## src/rtl/simple_pkg.sv

```systemverilog
// Shared constants and types for the SIMPLE 16-bit pipeline write-back stage.
package simple_pkg;

    localparam int DATA_W   = 16;
    localparam int RADDR_W  = 3;
    localparam int NUM_REGS = 1 << RADDR_W;
    localparam int CNT_W    = 16;

    typedef logic [DATA_W-1:0]  word_t;
    typedef logic [RADDR_W-1:0] reg_addr_t;
    typedef logic [CNT_W-1:0]   cnt_t;

endpackage

```

## src/rtl/simple_writeback_if.sv

```systemverilog
// Bus between the memory-access stage / register readers and the write-back stage.
interface simple_writeback_if;
    import simple_pkg::*;

    // Instruction arriving from the memory-access stage
    logic      wbValid;
    word_t     readOutData;
    word_t     aluResult;
    logic      memToReg;
    logic      WriteReg;
    reg_addr_t RegAddress;

    // Register read ports
    reg_addr_t rsAddr;
    reg_addr_t rtAddr;
    word_t     rsData;
    word_t     rtData;

    // Forwarding tap and retire counter
    logic      fwdValid;
    reg_addr_t fwdAddr;
    word_t     fwdData;
    cnt_t      retireCount;

    modport master (
        output wbValid, readOutData, aluResult, memToReg, WriteReg, RegAddress,
        output rsAddr, rtAddr,
        input  rsData, rtData, fwdValid, fwdAddr, fwdData, retireCount
    );

    modport slave (
        input  wbValid, readOutData, aluResult, memToReg, WriteReg, RegAddress,
        input  rsAddr, rtAddr,
        output rsData, rtData, fwdValid, fwdAddr, fwdData, retireCount
    );

endinterface

```

## src/rtl/simple_regfile.sv

```systemverilog
// 8x16 register file: one synchronous write port, two combinational read ports
// with write-through bypass so a reader sees the value being committed this cycle.
module simple_regfile
    import simple_pkg::*;
(
    input  logic      clock,
    input  logic      reset_n,
    input  logic      we,
    input  reg_addr_t waddr,
    input  word_t     wdata,
    input  reg_addr_t ra_addr,
    input  reg_addr_t rb_addr,
    output word_t     ra_data,
    output word_t     rb_data
);

    word_t                regs_reg [NUM_REGS];
    logic [NUM_REGS-1:0]  wr_sel;

    // One-hot write decode; every register is writable, none hardwired.
    generate
        for (genvar gi = 0; gi < NUM_REGS; gi++) begin : g_wr_sel
            assign wr_sel[gi] = we && (waddr == reg_addr_t'(gi));
        end
    endgenerate

    // Register storage: cleared on reset, otherwise the decoded entry takes wdata.
    always_ff @(posedge clock) begin
        if (!reset_n) begin
            for (int i = 0; i < NUM_REGS; i++) begin
                regs_reg[i] <= '0;
            end
        end else begin
            for (int i = 0; i < NUM_REGS; i++) begin
                if (wr_sel[i]) begin
                    regs_reg[i] <= wdata;
                end
            end
        end
    end

    // Read ports with same-cycle bypass of the pending write.
    always_comb begin
        ra_data = regs_reg[ra_addr];
        rb_data = regs_reg[rb_addr];
        if (we && (ra_addr == waddr)) begin
            ra_data = wdata;
        end
        if (we && (rb_addr == waddr)) begin
            rb_data = wdata;
        end
    end

endmodule

```

## src/rtl/simple_writeback.sv

```systemverilog
// Write-back stage: picks load data or ALU result, commits it to the register
// file, exposes a one-cycle forwarding tap and counts retired instructions.
module simple_writeback
    import simple_pkg::*;
(
    input  logic              clock,
    input  logic              reset_n,
    simple_writeback_if.slave bus
);

    logic      commit;
    word_t     wdata;
    logic      fwd_valid_reg;
    reg_addr_t fwd_addr_reg;
    word_t     fwd_data_reg;
    cnt_t      retire_reg;

    // Reset gates the commit so an in-flight instruction is discarded and the
    // read ports show stored values without bypass while reset is held.
    // The ternary keeps the unselected (possibly X) source out of wdata.
    always_comb begin
        commit = reset_n && bus.wbValid && bus.WriteReg;
        wdata  = bus.memToReg ? bus.readOutData : bus.aluResult;
    end

    simple_regfile u_regfile (
        .clock   (clock),
        .reset_n (reset_n),
        .we      (commit),
        .waddr   (bus.RegAddress),
        .wdata   (wdata),
        .ra_addr (bus.rsAddr),
        .rb_addr (bus.rtAddr),
        .ra_data (bus.rsData),
        .rb_data (bus.rtData)
    );

    // Forwarding tap: valid pulses for one cycle per commit, addr/data hold otherwise.
    always_ff @(posedge clock) begin
        if (!reset_n) begin
            fwd_valid_reg <= 1'b0;
            fwd_addr_reg  <= '0;
            fwd_data_reg  <= '0;
        end else begin
            fwd_valid_reg <= commit;
            if (commit) begin
                fwd_addr_reg <= bus.RegAddress;
                fwd_data_reg <= wdata;
            end
        end
    end

    // Retire counter: every valid WB cycle counts, including non-writing ones; wraps.
    always_ff @(posedge clock) begin
        if (!reset_n) begin
            retire_reg <= '0;
        end else if (bus.wbValid) begin
            retire_reg <= retire_reg + cnt_t'(1);
        end
    end

    assign bus.fwdValid    = fwd_valid_reg;
    assign bus.fwdAddr     = fwd_addr_reg;
    assign bus.fwdData     = fwd_data_reg;
    assign bus.retireCount = retire_reg;

endmodule

```

## src/flat_wrapper.sv

```systemverilog
// flat-port wrapper written by rule: the top's interface ports become plain ports
module simple_writeback_flat import simple_pkg::*;
  (clock, reset_n, bus_wbValid, bus_readOutData, bus_aluResult, bus_memToReg, bus_WriteReg, bus_RegAddress, bus_rsAddr, bus_rtAddr, bus_rsData, bus_rtData, bus_fwdValid, bus_fwdAddr, bus_fwdData, bus_retireCount);
  simple_writeback_if bus_i ();
  input  logic clock;
  input  logic reset_n;
  input wire logic [$bits(bus_i.wbValid)-1:0] bus_wbValid;
  input wire logic [$bits(bus_i.readOutData)-1:0] bus_readOutData;
  input wire logic [$bits(bus_i.aluResult)-1:0] bus_aluResult;
  input wire logic [$bits(bus_i.memToReg)-1:0] bus_memToReg;
  input wire logic [$bits(bus_i.WriteReg)-1:0] bus_WriteReg;
  input wire logic [$bits(bus_i.RegAddress)-1:0] bus_RegAddress;
  input wire logic [$bits(bus_i.rsAddr)-1:0] bus_rsAddr;
  input wire logic [$bits(bus_i.rtAddr)-1:0] bus_rtAddr;
  output wire logic [$bits(bus_i.rsData)-1:0] bus_rsData;
  output wire logic [$bits(bus_i.rtData)-1:0] bus_rtData;
  output wire logic [$bits(bus_i.fwdValid)-1:0] bus_fwdValid;
  output wire logic [$bits(bus_i.fwdAddr)-1:0] bus_fwdAddr;
  output wire logic [$bits(bus_i.fwdData)-1:0] bus_fwdData;
  output wire logic [$bits(bus_i.retireCount)-1:0] bus_retireCount;
  assign bus_i.wbValid = bus_wbValid;
  assign bus_i.readOutData = bus_readOutData;
  assign bus_i.aluResult = bus_aluResult;
  assign bus_i.memToReg = bus_memToReg;
  assign bus_i.WriteReg = bus_WriteReg;
  assign bus_i.RegAddress = bus_RegAddress;
  assign bus_i.rsAddr = bus_rsAddr;
  assign bus_i.rtAddr = bus_rtAddr;
  assign bus_rsData = bus_i.rsData;
  assign bus_rtData = bus_i.rtData;
  assign bus_fwdValid = bus_i.fwdValid;
  assign bus_fwdAddr = bus_i.fwdAddr;
  assign bus_fwdData = bus_i.fwdData;
  assign bus_retireCount = bus_i.retireCount;
  simple_writeback u_core (.clock(clock), .reset_n(reset_n), .bus(bus_i));
endmodule
```

## config.mk

```make
export PLATFORM = ihp-sg13g2
export DESIGN_NAME = simple_writeback_flat
export DESIGN_NICKNAME = d
export VERILOG_FILES = /design/src/rtl/simple_pkg.sv /design/src/rtl/simple_writeback_if.sv /design/src/rtl/simple_regfile.sv /design/src/rtl/simple_writeback.sv /design/src/flat_wrapper.sv
export SDC_FILE = /design/constraint.sdc
export NUM_CORES = 1
export LEC_CHECK = 0
export BUFFER_PORTS_ARGS = -buffer_cell sg13g2_buf_4
export CAP_MARGIN = 20
export CORE_MARGIN = 20
export CORE_UTILIZATION = 55
export DETAILED_ROUTE_END_ITERATION = 8
export PLACE_DENSITY = 0.8
export SLEW_MARGIN = 15
export SYNTH_ARGS = -nofsm -noshare
export SYNTH_HDL_FRONTEND = slang
export SYNTH_SLANG_ARGS = --single-unit
```

## constraint.sdc

```tcl
create_clock -name clock -period 1.25 [get_ports clock]
set_input_delay 0.125 -clock clock [delete_from_list [all_inputs] [get_ports clock]]
set_output_delay 0.125 -clock clock [all_outputs]
set_load 0.005 [all_outputs]
```

==> results of run 1 <==
[cells in the mapped netlist (all sizes together) (4+ instances only)]
cell type  number
nand2b         16
mux4           64
nand2         136
nand3          55
inv            10
nor4           10
nand4           8
xnor2          13
nor2b          16
a21oi          53
o21ai         144
xor2            8
nor2           66
a21o           16
buf            86
nor3            4
mux2           33
dfrbpq        164
[routing by layer]
metal   up-vias  GRT usage, %  wire, µm
Metal1     4078             -         -
Metal2     3785          27.5     20300
Metal3      354          17.0     16600
Metal4        2         0.192      2180
Metal5        -             0        16
[stage by stage]
step                hold slack (ns)  area (µm²)  worst slack (ns)  cells
floorplan                     0.272       18100             0.197   1068
global placement              0.283       20400            0.0283   1245
detailed placement            0.292       20400            -0.261   1246
CTS                         0.00470       22300           -0.0384   1310
global route                 0.0202       22500            -0.110   1319
finish                       0.0313       22500           -0.0558   1319
[what timing repair did]
item | in CTS | in global routing
gates cloned | 0 | 0
endpoints found under the setup margin | 32 | 33
hold buffers | 1 | 0
gates resized for setup | 102 | 52
pin swaps | 0 | 4
endpoints found under the hold margin | 2 | 0
setup buffers | 10 | 9
[worst max-delay path by stage]
| stage | slack [ns] | to | start |
|---|---|---|---|
| after floorplan | 0.20 | bus_rtData[0] | bus_rtAddr[2] |
| after global placement | 0.03 | bus_rtData[15] | bus_wbValid |
| after detailed placement | -0.26 | bus_rtData[11] | bus_rtAddr[2] |
| after CTS | -0.04 | bus_rtData[12] | u_core.u_regfile.regs_reg[6][12] |
| after global routing | -0.11 | bus_rsData[12] | u_core.u_regfile.regs_reg[7][12] |
| final | -0.06 | bus_rsData[12] | u_core.u_regfile.regs_reg[3][12] |
[layout make-up]
type	instances	area [µm²]
fill	1151	7180
tie	164	1190
multi-input combinational	644	8140
clock buffer	49	1500
clock inverter	4	21.8
sequential	164	8200
timing repair buffer	284	3430
inverter	10	56.2
[logic make-up after synthesis]
logic type	count (synthesis)
AO/OA/AOI/OAI	213
flip-flops	164
other	1
AND/OR/NAND/NOR	313
multiplexers	97
buffers and inverters	96
XOR/XNOR	21
[worst min-delay path: stages]
cell and delay, ns:
buf_4 0.07, nand3_1 0.05, xor2_1 0.08, nor2_1 0.04
[power by group through the flow]
stage | clock network, W | logic, W | registers (W)
after floorplan | 0 | 0.000662 | 0.00731
after global placement | 0 | 0.00103 | 0.00732
after detailed placement | 0 | 0.00105 | 0.00733
after CTS | 0.00558 | 0.00107 | 0.00728
after global routing | 0.00581 | 0.00118 | 0.00729
final | 0.00557 | 0.00111 | 0.00729
==> impl_metrics.py, run 1 <==
metrics = {
    "placement": {
        "gp_congestion": 0.520,
        "dpl.hpwl_um": 28800,
        "io_buffers": 113,
    },
    "yosys": {
        "synth_cells": 905,
        "yosys.area_share.simple_pct": 15.2,
        "ys_seq_elements": 164,
        "syn-cell-area_mm2": 0.0169,
        "synth_cell_types": 27,
        "synth_mux_area_share_pct": 18.0,
        "yosysTopAreaCell": "dfrbpq_1",
        "synth_comb_area_leader": "multiplexers",
        "yosysSeqAreaShare_pct": 47.6,
        "ys.warnings.count": 1,
        "synthXorXnorAreaFrac_pct": 1.81,
        "synth_area_per_cell_um2": 18.6,
        "synth_compound_area_share_pct": 11.8,
        "yosysTopAreaCellShare_pct": 47.6,
        "synthFlopType": "dfrbpq_1",
        "synthTopCellsByArea": "dfrbpq_1 (48%), mux4_1 (14%), o21ai_1 (7.7%), nand2_1 (5.8%), mux2_1 (3.5%)",
    },
    "worst_setup_path": {
        "path_delay_family": "multiplexers",
        "slowest_delay_ns": 0.24,
        "critical_path.cell_chain": "mux4_1, mux2_1, nor2_2, a21oi_2, buf_8",
        "cp-end-kind": "primary output",
        "r2r_cells": 6,
        "required_ns": 1.12,
        "cp.arrival_ns": 1.18,
        "start_kind": "register",
        "cpMaxStageDelayCell": "mux4_1",
        "cp_max_fo": 3,
        "worstReg2RegStart": "u_core.bus.retireCount[2]",
        "worst-path-buf-inv": 1,
        "crit_type": "reg2out",
        "cp_num_cells": 5,
        "timing.rr.end": "u_core.bus.retireCount[7]",
        "r2r_slack_ns": 0.14,
    },
    "timing": {
        "finalCritPeriodShare_pct": 104,
        "fin_skew_ns": 0.000726,
        "timing.final.hold_violations": 0,
        "slew_headroom_pct": 80.1,
        "setup_viol": 11,
        "rsz0062_at_grt": "yes",
        "drv_fanout": 1,
        "fmax_ghz": 0.766,
        "timing.final.crit_period_ns": 1.31,
        "setup_slack_ns": -0.0558,
        "finalMaxSlewViolations": 0,
        "fin_tns_setup_ns": -0.226,
        "tightest_slew_ns": 0.500,
    },
    "detailed_routing": {
        "route.detailed.drc": 0,
        "drtPass1Iterations": 5,
        "wl_per_cell_um": 29.6,
        "dr_total_vias": 8219,
        "vias_per_cell": 6.23,
        "first_iter_violations": 553,
        "ant_nets": 0,
        "totalWireLength_um": 39100,
    },
    "hold_path": {
        "whs_endpoint": "u_core.bus.retireCount[2]",
        "whs_path_depth": 4,
        "hold_start": "bus_wbValid",
        "min_path_type": "in2reg",
    },
    "clock_tree": {
        "clock-root-buffer": "buf_8",
        "cts.sinks": 164,
        "clock_latency_ns": 0.37,
        "clkTransAtPathRegs_ns": 0.02,
        "clock_path_buffers": 3,
        "h-tree-depth": 5,
        "cts_tree": "done",
        "cts_buffers": 49,
    },
    "final_layout": {
        "syn_to_final_growth_pct": 33.5,
        "antenna_cells": 0,
        "nNetsFinal": 1363,
        "fin_util_pct": 75.8,
        "final_common_cell": "tiehi",
        "largest_register_ffs": 128,
        "most-common-layout-cells": "tiehi (164), o21ai_1 (144), nand2_1 (136), buf_4 (119), buf_1 (109)",
        "layout-drive-gt1-share_pct": 28.4,
    },
    "run_status": {
        "violations": "max-fanout violations, negative setup slack",
        "status": "finished, violations left",
    },
    "power": {
        "fin_total_pwr_w": 0.0140,
        "pwr-share-seq_pct": 52.2,
        "p_sw_w": 0.00235,
        "power.internal_w": 0.0116,
        "ir_worst_vdd_v": 0.0123,
        "power.combinational.fraction_pct": 7.9,
        "p_per_area_mw_per_mm2": 620,
        "p_leak_nw": 649,
        "clkPwrFrac_pct": 39.9,
        "swShare_pct": 16.8,
    },
    "global_routing": {
        "grt_antenna_before_repair": 0,
        "grt_usage_pct": 10.9,
        "grt_pass1_vias": 8070,
        "overflow": 0,
        "grt_pass1_wl_um": 57400,
        "grt_max_degree": 17,
    },
    "job": {
        "drv_cap": 0,
    },
    "die": {
        "die_x_um": 215,
        "tap_cells": 0,
        "core_area_mm2": 0.0297,
        "io_pins": 114,
        "die_area_mm2": 0.0463,
        "die_y_um": 215,
        "fp-row-count": 45,
        "initial_utilization_pct": 56.8,
    },
}
No activity file was read; power rests on OpenSTA's default activity.
==> run 2, diff against run 1 <==
- CORE_UTILIZATION: 55 -> 50
- PLACE_DENSITY: 0.8 -> 0.74
==> run 2 against run 1 <==
  * The run still ends with max-fanout violations, negative setup slack unresolved
  * Flip-flop and latch count unchanged
  * Die area is 8.1% higher
  * Setup slack better by 0.028 ns
  * Register-to-register slack got worse by 0.02 ns
  * Final cell count rose by 0.23%
  * Clock-buffer cell count is the same
  * First-iteration DRC count fell by 21%
  * Power shrank 0.21%
  * Highest routed layer unchanged
==> impl_metrics.py, run 2 (same netlist as run 1, synthesis figures left out) <==
metrics = {
    "power": {
        "p_leak_nw": 811,
        "ir_worst_vdd_v": 0.0101,
        "p_per_area_mw_per_mm2": 619,
        "fin_total_pwr_w": 0.0139,
    },
    "global_routing": {
        "grt_usage_pct": 9.79,
        "grt_max_degree": 17,
        "grt_antenna_before_repair": 0,
        "grt_pass1_vias": 7976,
        "grt_pass1_wl_um": 56500,
        "overflow": 0,
    },
    "worst_setup_path": {
        "slowest_delay_ns": 0.24,
        "crit_type": "reg2out",
        "crit_path_start": "u_core.u_regfile.regs_reg[6][11]",
        "start_kind": "register",
        "critical_path.cell_chain": "mux4_1, mux2_1, nor2_2, a21oi_2, buf_8",
        "worst-path-buf-inv": 1,
        "required_ns": 1.12,
        "cp_max_fo": 3,
        "cp-end-kind": "primary output",
        "cpMaxStageDelayCell": "mux4_1",
        "worstReg2RegStart": "u_core.bus.retireCount[0]",
        "path_delay_family": "multiplexers",
        "cp.arrival_ns": 1.15,
    },
    "detailed_routing": {
        "vias_per_cell": 5.93,
        "route.detailed.drc": 0,
        "ant_nets": 0,
        "wl_per_cell_um": 28.4,
        "drtPass1Iterations": 5,
        "totalWireLength_um": 37500,
        "first_iter_violations": 438,
        "dr_total_vias": 7835,
    },
    "timing": {
        "finalMaxSlewViolations": 0,
        "drv_fanout": 1,
        "setup_slack_ns": -0.0280,
        "rsz0062_at_grt": "yes",
        "fmax_ghz": 0.782,
        "finalCritPeriodShare_pct": 102,
        "tightest_slew_ns": 0.385,
        "timing.final.crit_period_ns": 1.28,
        "setup_viol": 6,
        "fin_skew_ns": 0.00384,
        "slew_headroom_pct": 84.6,
        "timing.final.hold_violations": 0,
    },
    "final_layout": {
        "fillers": 1452,
        "syn_to_final_growth_pct": 33.4,
        "nNetsFinal": 1366,
        "layout-drive-gt1-share_pct": 29.3,
        "most-common-layout-cells": "tiehi (164), o21ai_1 (144), nand2_1 (136), buf_4 (127), buf_1 (103)",
        "antenna_cells": 0,
        "final_cells": 1322,
        "stdcell_area_mm2": 0.0225,
        "final_common_cell": "tiehi",
        "largest_register_ffs": 128,
    },
    "die": {
        "die_y_um": 224,
        "core_area_mm2": 0.0326,
        "die_area_mm2": 0.0501,
        "tap_cells": 0,
        "io_pins": 114,
        "initial_utilization_pct": 51.8,
        "fp-row-count": 47,
        "die_x_um": 224,
    },
    "placement": {
        "dpl.hpwl_um": 29100,
        "io_buffers": 113,
        "gp_congestion": 0.518,
        "dp_cells": 1253,
        "postPlaceCellArea_mm2": 0.0204,
        "pre_cts_ws_ns": -0.0541,
    },
    "run_status": {
        "violations": "max-fanout violations, negative setup slack",
        "status": "finished, violations left",
    },
    "job": {
        "drv_cap": 0,
    },
    "hold_path": {
        "min_path_type": "in2reg",
        "hold_start": "bus_wbValid",
    },
    "clock_tree": {
        "clock_latency_ns": 0.37,
        "clock_path_buffers": 3,
        "clkTransAtPathRegs_ns": 0.03,
        "h-tree-depth": 5,
        "clock-root-buffer": "buf_8",
        "cts_tree": "done",
        "cts.sinks": 164,
        "cts_buffers": 49,
    },
}
run 2: final timing paths:
check | endpoint | slack, ns | cells after the start
setup / recovery | bus_rtData[11] | -0.03 | 5
hold / removal | u_core.bus.fwdAddr[1] | 0.06 | 4
hold reg to reg | u_core.u_regfile.regs_reg[7][15] | 0.30 | 2
setup reg to reg | u_core.bus.retireCount[7] | 0.12 | 6
run 2: what timing repair did:
item / 4_1_cts / 5_1_grt
setup endpoints to repair: 28 / 32
resized for setup: 76 / 84
hold endpoints to repair: 5 / 0
setup buffers: 6 / 7
hold buffers: 3 / 0
pin swaps: 1 / 3
run 2: per-stage QoR:
step	hold slack [ns]	TNS, ns	util, %
final	0.0568	-0.0630	69.1
after floorplan	0.272	0	-
after CTS	0.0324	-0.371	68.2
after detailed placement	0.293	-0.320	62.6
after global placement	0.285	-0.133	62.6
after global routing	0.0468	-1.68	69.1
run 2: where the power goes:
group          switching (W)  internal (W)
clock                0.00176       0.00380
combinational       0.000527      0.000566
sequential         0.0000431       0.00725
total                0.00233        0.0116
run 2: area by class of cell:
cell class                      instances  area (µm²)  area share [%]
Tie cell                              164        1190            5.29
Clock buffer                           49        1500            6.68
Sequential cell                       164        8210            36.5
Timing Repair Buffer                  287        3410            15.1
Inverter                               10        56.2           0.250
Clock inverter                          4        21.8          0.0967
Multi-Input combinational cell        644        8130            36.1
run 2: worst reg2reg max path, stage by stage, from the launching register on:
cell      delay, ns
dfrbpq_1       0.24
nand4_1        0.17
buf_1          0.16
buf_1          0.15
nor3_1         0.14
xnor2_1        0.12
nor2_1         0.04
run 2: layer usage:
layer / wire (µm) / GRT usage, %
Metal4: 1090 / 0.131
Metal5: 101 / 0
Metal2: 19700 / 24.1
Metal3: 16600 / 15.8
==> run 3, diff against run 2 <==
- CORE_ASPECT_RATIO: not set -> 1.1
- CORE_UTILIZATION: 50 -> 59
- MAX_ROUTING_LAYER: not set -> Metal4
- PLACE_DENSITY: 0.74 -> 0.85
==> run 3 against run 2 <==
  * Fmax decreased by 3.8%
  * Global-route usage increased by 7.5 points
  * Flip-flop and latch count unchanged
  * Final cell count increased by 0.38%
  * Hold slack got worse by 0.021 ns
  * Setup slack got worse by 0.050 ns
  * Clock-buffer cell count unchanged
  * Largest power group unchanged
  * Clock power increased by 0.9%
  * Design area increased by 0.23%
  * The flow still finishes with violations (max-fanout violations, negative setup slack)
  * Non-clock buffer count increased by 5
  * Die area decreased by 13%
  * Highest routed layer is now Metal4
==> impl_metrics.py, run 3 (same netlist as run 1, synthesis figures left out) <==
metrics = {
    "timing": {
        "finalCritPeriodShare_pct": 106,
        "timing.final.crit_period_ns": 1.33,
        "setup_slack_ns": -0.0783,
        "drv_fanout": 1,
        "fin_tns_setup_ns": -0.378,
        "setup_viol": 19,
        "tightest_slew_ns": 0.417,
        "fin_skew_ns": 0.00355,
        "timing.final.hold_violations": 0,
        "fmax_ghz": 0.753,
        "rsz0062_at_grt": "yes",
        "finalMaxSlewViolations": 0,
        "slew_headroom_pct": 83.4,
    },
    "clock_tree": {
        "h-tree-depth": 5,
        "clock_latency_ns": 0.37,
        "clkTransAtPathRegs_ns": 0.02,
        "cts_buffers": 49,
        "cts_tree": "done",
        "cts.sinks": 164,
        "clock_path_buffers": 3,
        "clock-root-buffer": "buf_8",
    },
    "run_status": {
        "status": "finished, violations left",
        "violations": "max-fanout violations, negative setup slack",
    },
    "detailed_routing": {
        "first_iter_violations": 650,
        "totalWireLength_um": 42700,
        "wl_per_cell_um": 32.1,
        "ant_nets": 0,
        "dr_total_vias": 8661,
        "route.detailed.drc": 0,
        "drtPass1Iterations": 4,
        "vias_per_cell": 6.53,
    },
    "die": {
        "fp-row-count": 46,
        "initial_utilization_pct": 60.4,
        "die_y_um": 217,
        "die_area_mm2": 0.0438,
        "core_area_mm2": 0.0280,
        "die_x_um": 201,
        "io_pins": 114,
        "tap_cells": 0,
    },
    "hold_path": {
        "hold_start": "bus_wbValid",
        "min_path_type": "in2reg",
    },
    "power": {
        "fin_total_pwr_w": 0.0140,
        "power.internal_w": 0.0116,
        "pwr-share-seq_pct": 52.0,
        "power.combinational.fraction_pct": 8.0,
        "ir_worst_vdd_v": 0.00965,
        "p_sw_w": 0.00240,
        "p_leak_nw": 553,
        "swShare_pct": 17.1,
        "p_per_area_mw_per_mm2": 621,
        "clkPwrFrac_pct": 40.0,
    },
    "worst_setup_path": {
        "crit_type": "reg2out",
        "required_ns": 1.12,
        "cp_max_fo": 3,
        "worstReg2RegStart": "u_core.bus.retireCount[1]",
        "r2r_cells": 6,
        "timing.rr.end": "u_core.bus.retireCount[12]",
        "cp-end-kind": "primary output",
        "start_kind": "register",
        "crit_path_end": "bus_rtData[12]",
        "r2r_slack_ns": 0.14,
        "cp.arrival_ns": 1.20,
        "crit_path_start": "u_core.u_regfile.regs_reg[7][12]",
    },
    "final_layout": {
        "final_cells": 1327,
        "antenna_cells": 0,
        "fillers": 922,
        "layout-drive-gt1-share_pct": 28.0,
        "multiInputGateArea_mm2": 0.00813,
        "layout.area.seq_mm2": 0.00819,
        "most-common-layout-cells": "tiehi (164), o21ai_1 (144), nand2_1 (136), buf_4 (129), buf_1 (112)",
        "syn_to_final_growth_pct": 33.7,
        "nNetsFinal": 1371,
        "largest_register_ffs": 128,
        "final_common_cell": "tiehi",
    },
    "global_routing": {
        "grt_max_degree": 17,
        "grt_usage_pct": 17.3,
        "grt_pass1_vias": 8424,
        "grt_pass1_wl_um": 62700,
        "grt_antenna_before_repair": 0,
        "overflow": 0,
    },
    "placement": {
        "dp_cells": 1250,
        "io_buffers": 113,
        "gp_congestion": 0.684,
        "pre_cts_ws_ns": -0.000180,
        "dpl.hpwl_um": 28700,
    },
    "job": {
        "drv_cap": 0,
    },
}
run 3: changes by cell type in the layout (fill, tap and decap cells not counted), moves of 2 or more:
cell,delta
buf_4,+2
dfrbpq_1,+13
buf_1,+9
buf_2,-7
dfrbpq_2,-13
run 3: cell type report:
class | count | share of cell area [%]
Timing Repair Buffer | 292 | 15.4
Clock buffer | 49 | 6.66
Inverter | 10 | 0.249
Clock inverter | 4 | 0.0965
Tie cell | 164 | 5.27
Sequential cell | 164 | 36.3
Multi-Input combinational cell | 644 | 36.0
run 3: power groups by stage:
stage               sequential [W]  combinational, W  clock, W
detailed placement         0.00733           0.00103         0
CTS                        0.00728           0.00107   0.00560
global placement           0.00732           0.00101         0
global route               0.00729           0.00119   0.00587
finish                     0.00729           0.00112   0.00561
floorplan                  0.00731          0.000662         0
run 3: worst min path at each step:
stage / end / slack (ns) / cells after the start
2_1_floorplan: u_core.u_regfile.regs_reg[6][0] / 0.27 / 2
3_3_place_gp: u_core.u_regfile.regs_reg[6][14] / 0.28 / 2
3_5_place_dp: u_core.u_regfile.regs_reg[6][6] / 0.29 / 2
4_1_cts: u_core.bus.retireCount[2] / 0.02 / 4
5_1_grt: u_core.bus.retireCount[2] / 0.03 / 4
6_report: u_core.bus.retireCount[2] / 0.04 / 4
run 3: critical path, stage by stage, from the launching register on:
cell	delay, ns
dfrbpq_2	0.19
mux4_1	0.22
mux2_1	0.16
nor2_2	0.10
a21oi_2	0.06
buf_4	0.11
run 3: per-layer routing:
metal | wire length, µm | part of all wire, % | track usage (%)
Metal5 | 0 | 0 | -
Metal4 | 3600 | 8.4 | 0.663
Metal3 | 16900 | 40 | 18.1
Metal2 | 22100 | 52 | 32.9
run 3: metrics by stage:
stage,utilization [%],instance area [µm²],hold slack (ns)
2_1_floorplan,-,18100,0.272
3_3_place_gp,72.9,20400,0.283
3_5_place_dp,72.9,20400,0.289
4_1_cts,79.8,22300,0.0179
5_1_grt,80.7,22600,0.0309
6_report,80.7,22600,0.0361
run 3: repair_timing:
action | CTS | global route
hold endpoints to repair | 5 | 0
gates resized for setup | 97 | 52
setup endpoints to repair | 31 | 36
pin swaps | 0 | 5
hold buffers | 4 | 0
setup buffers | 9 | 11
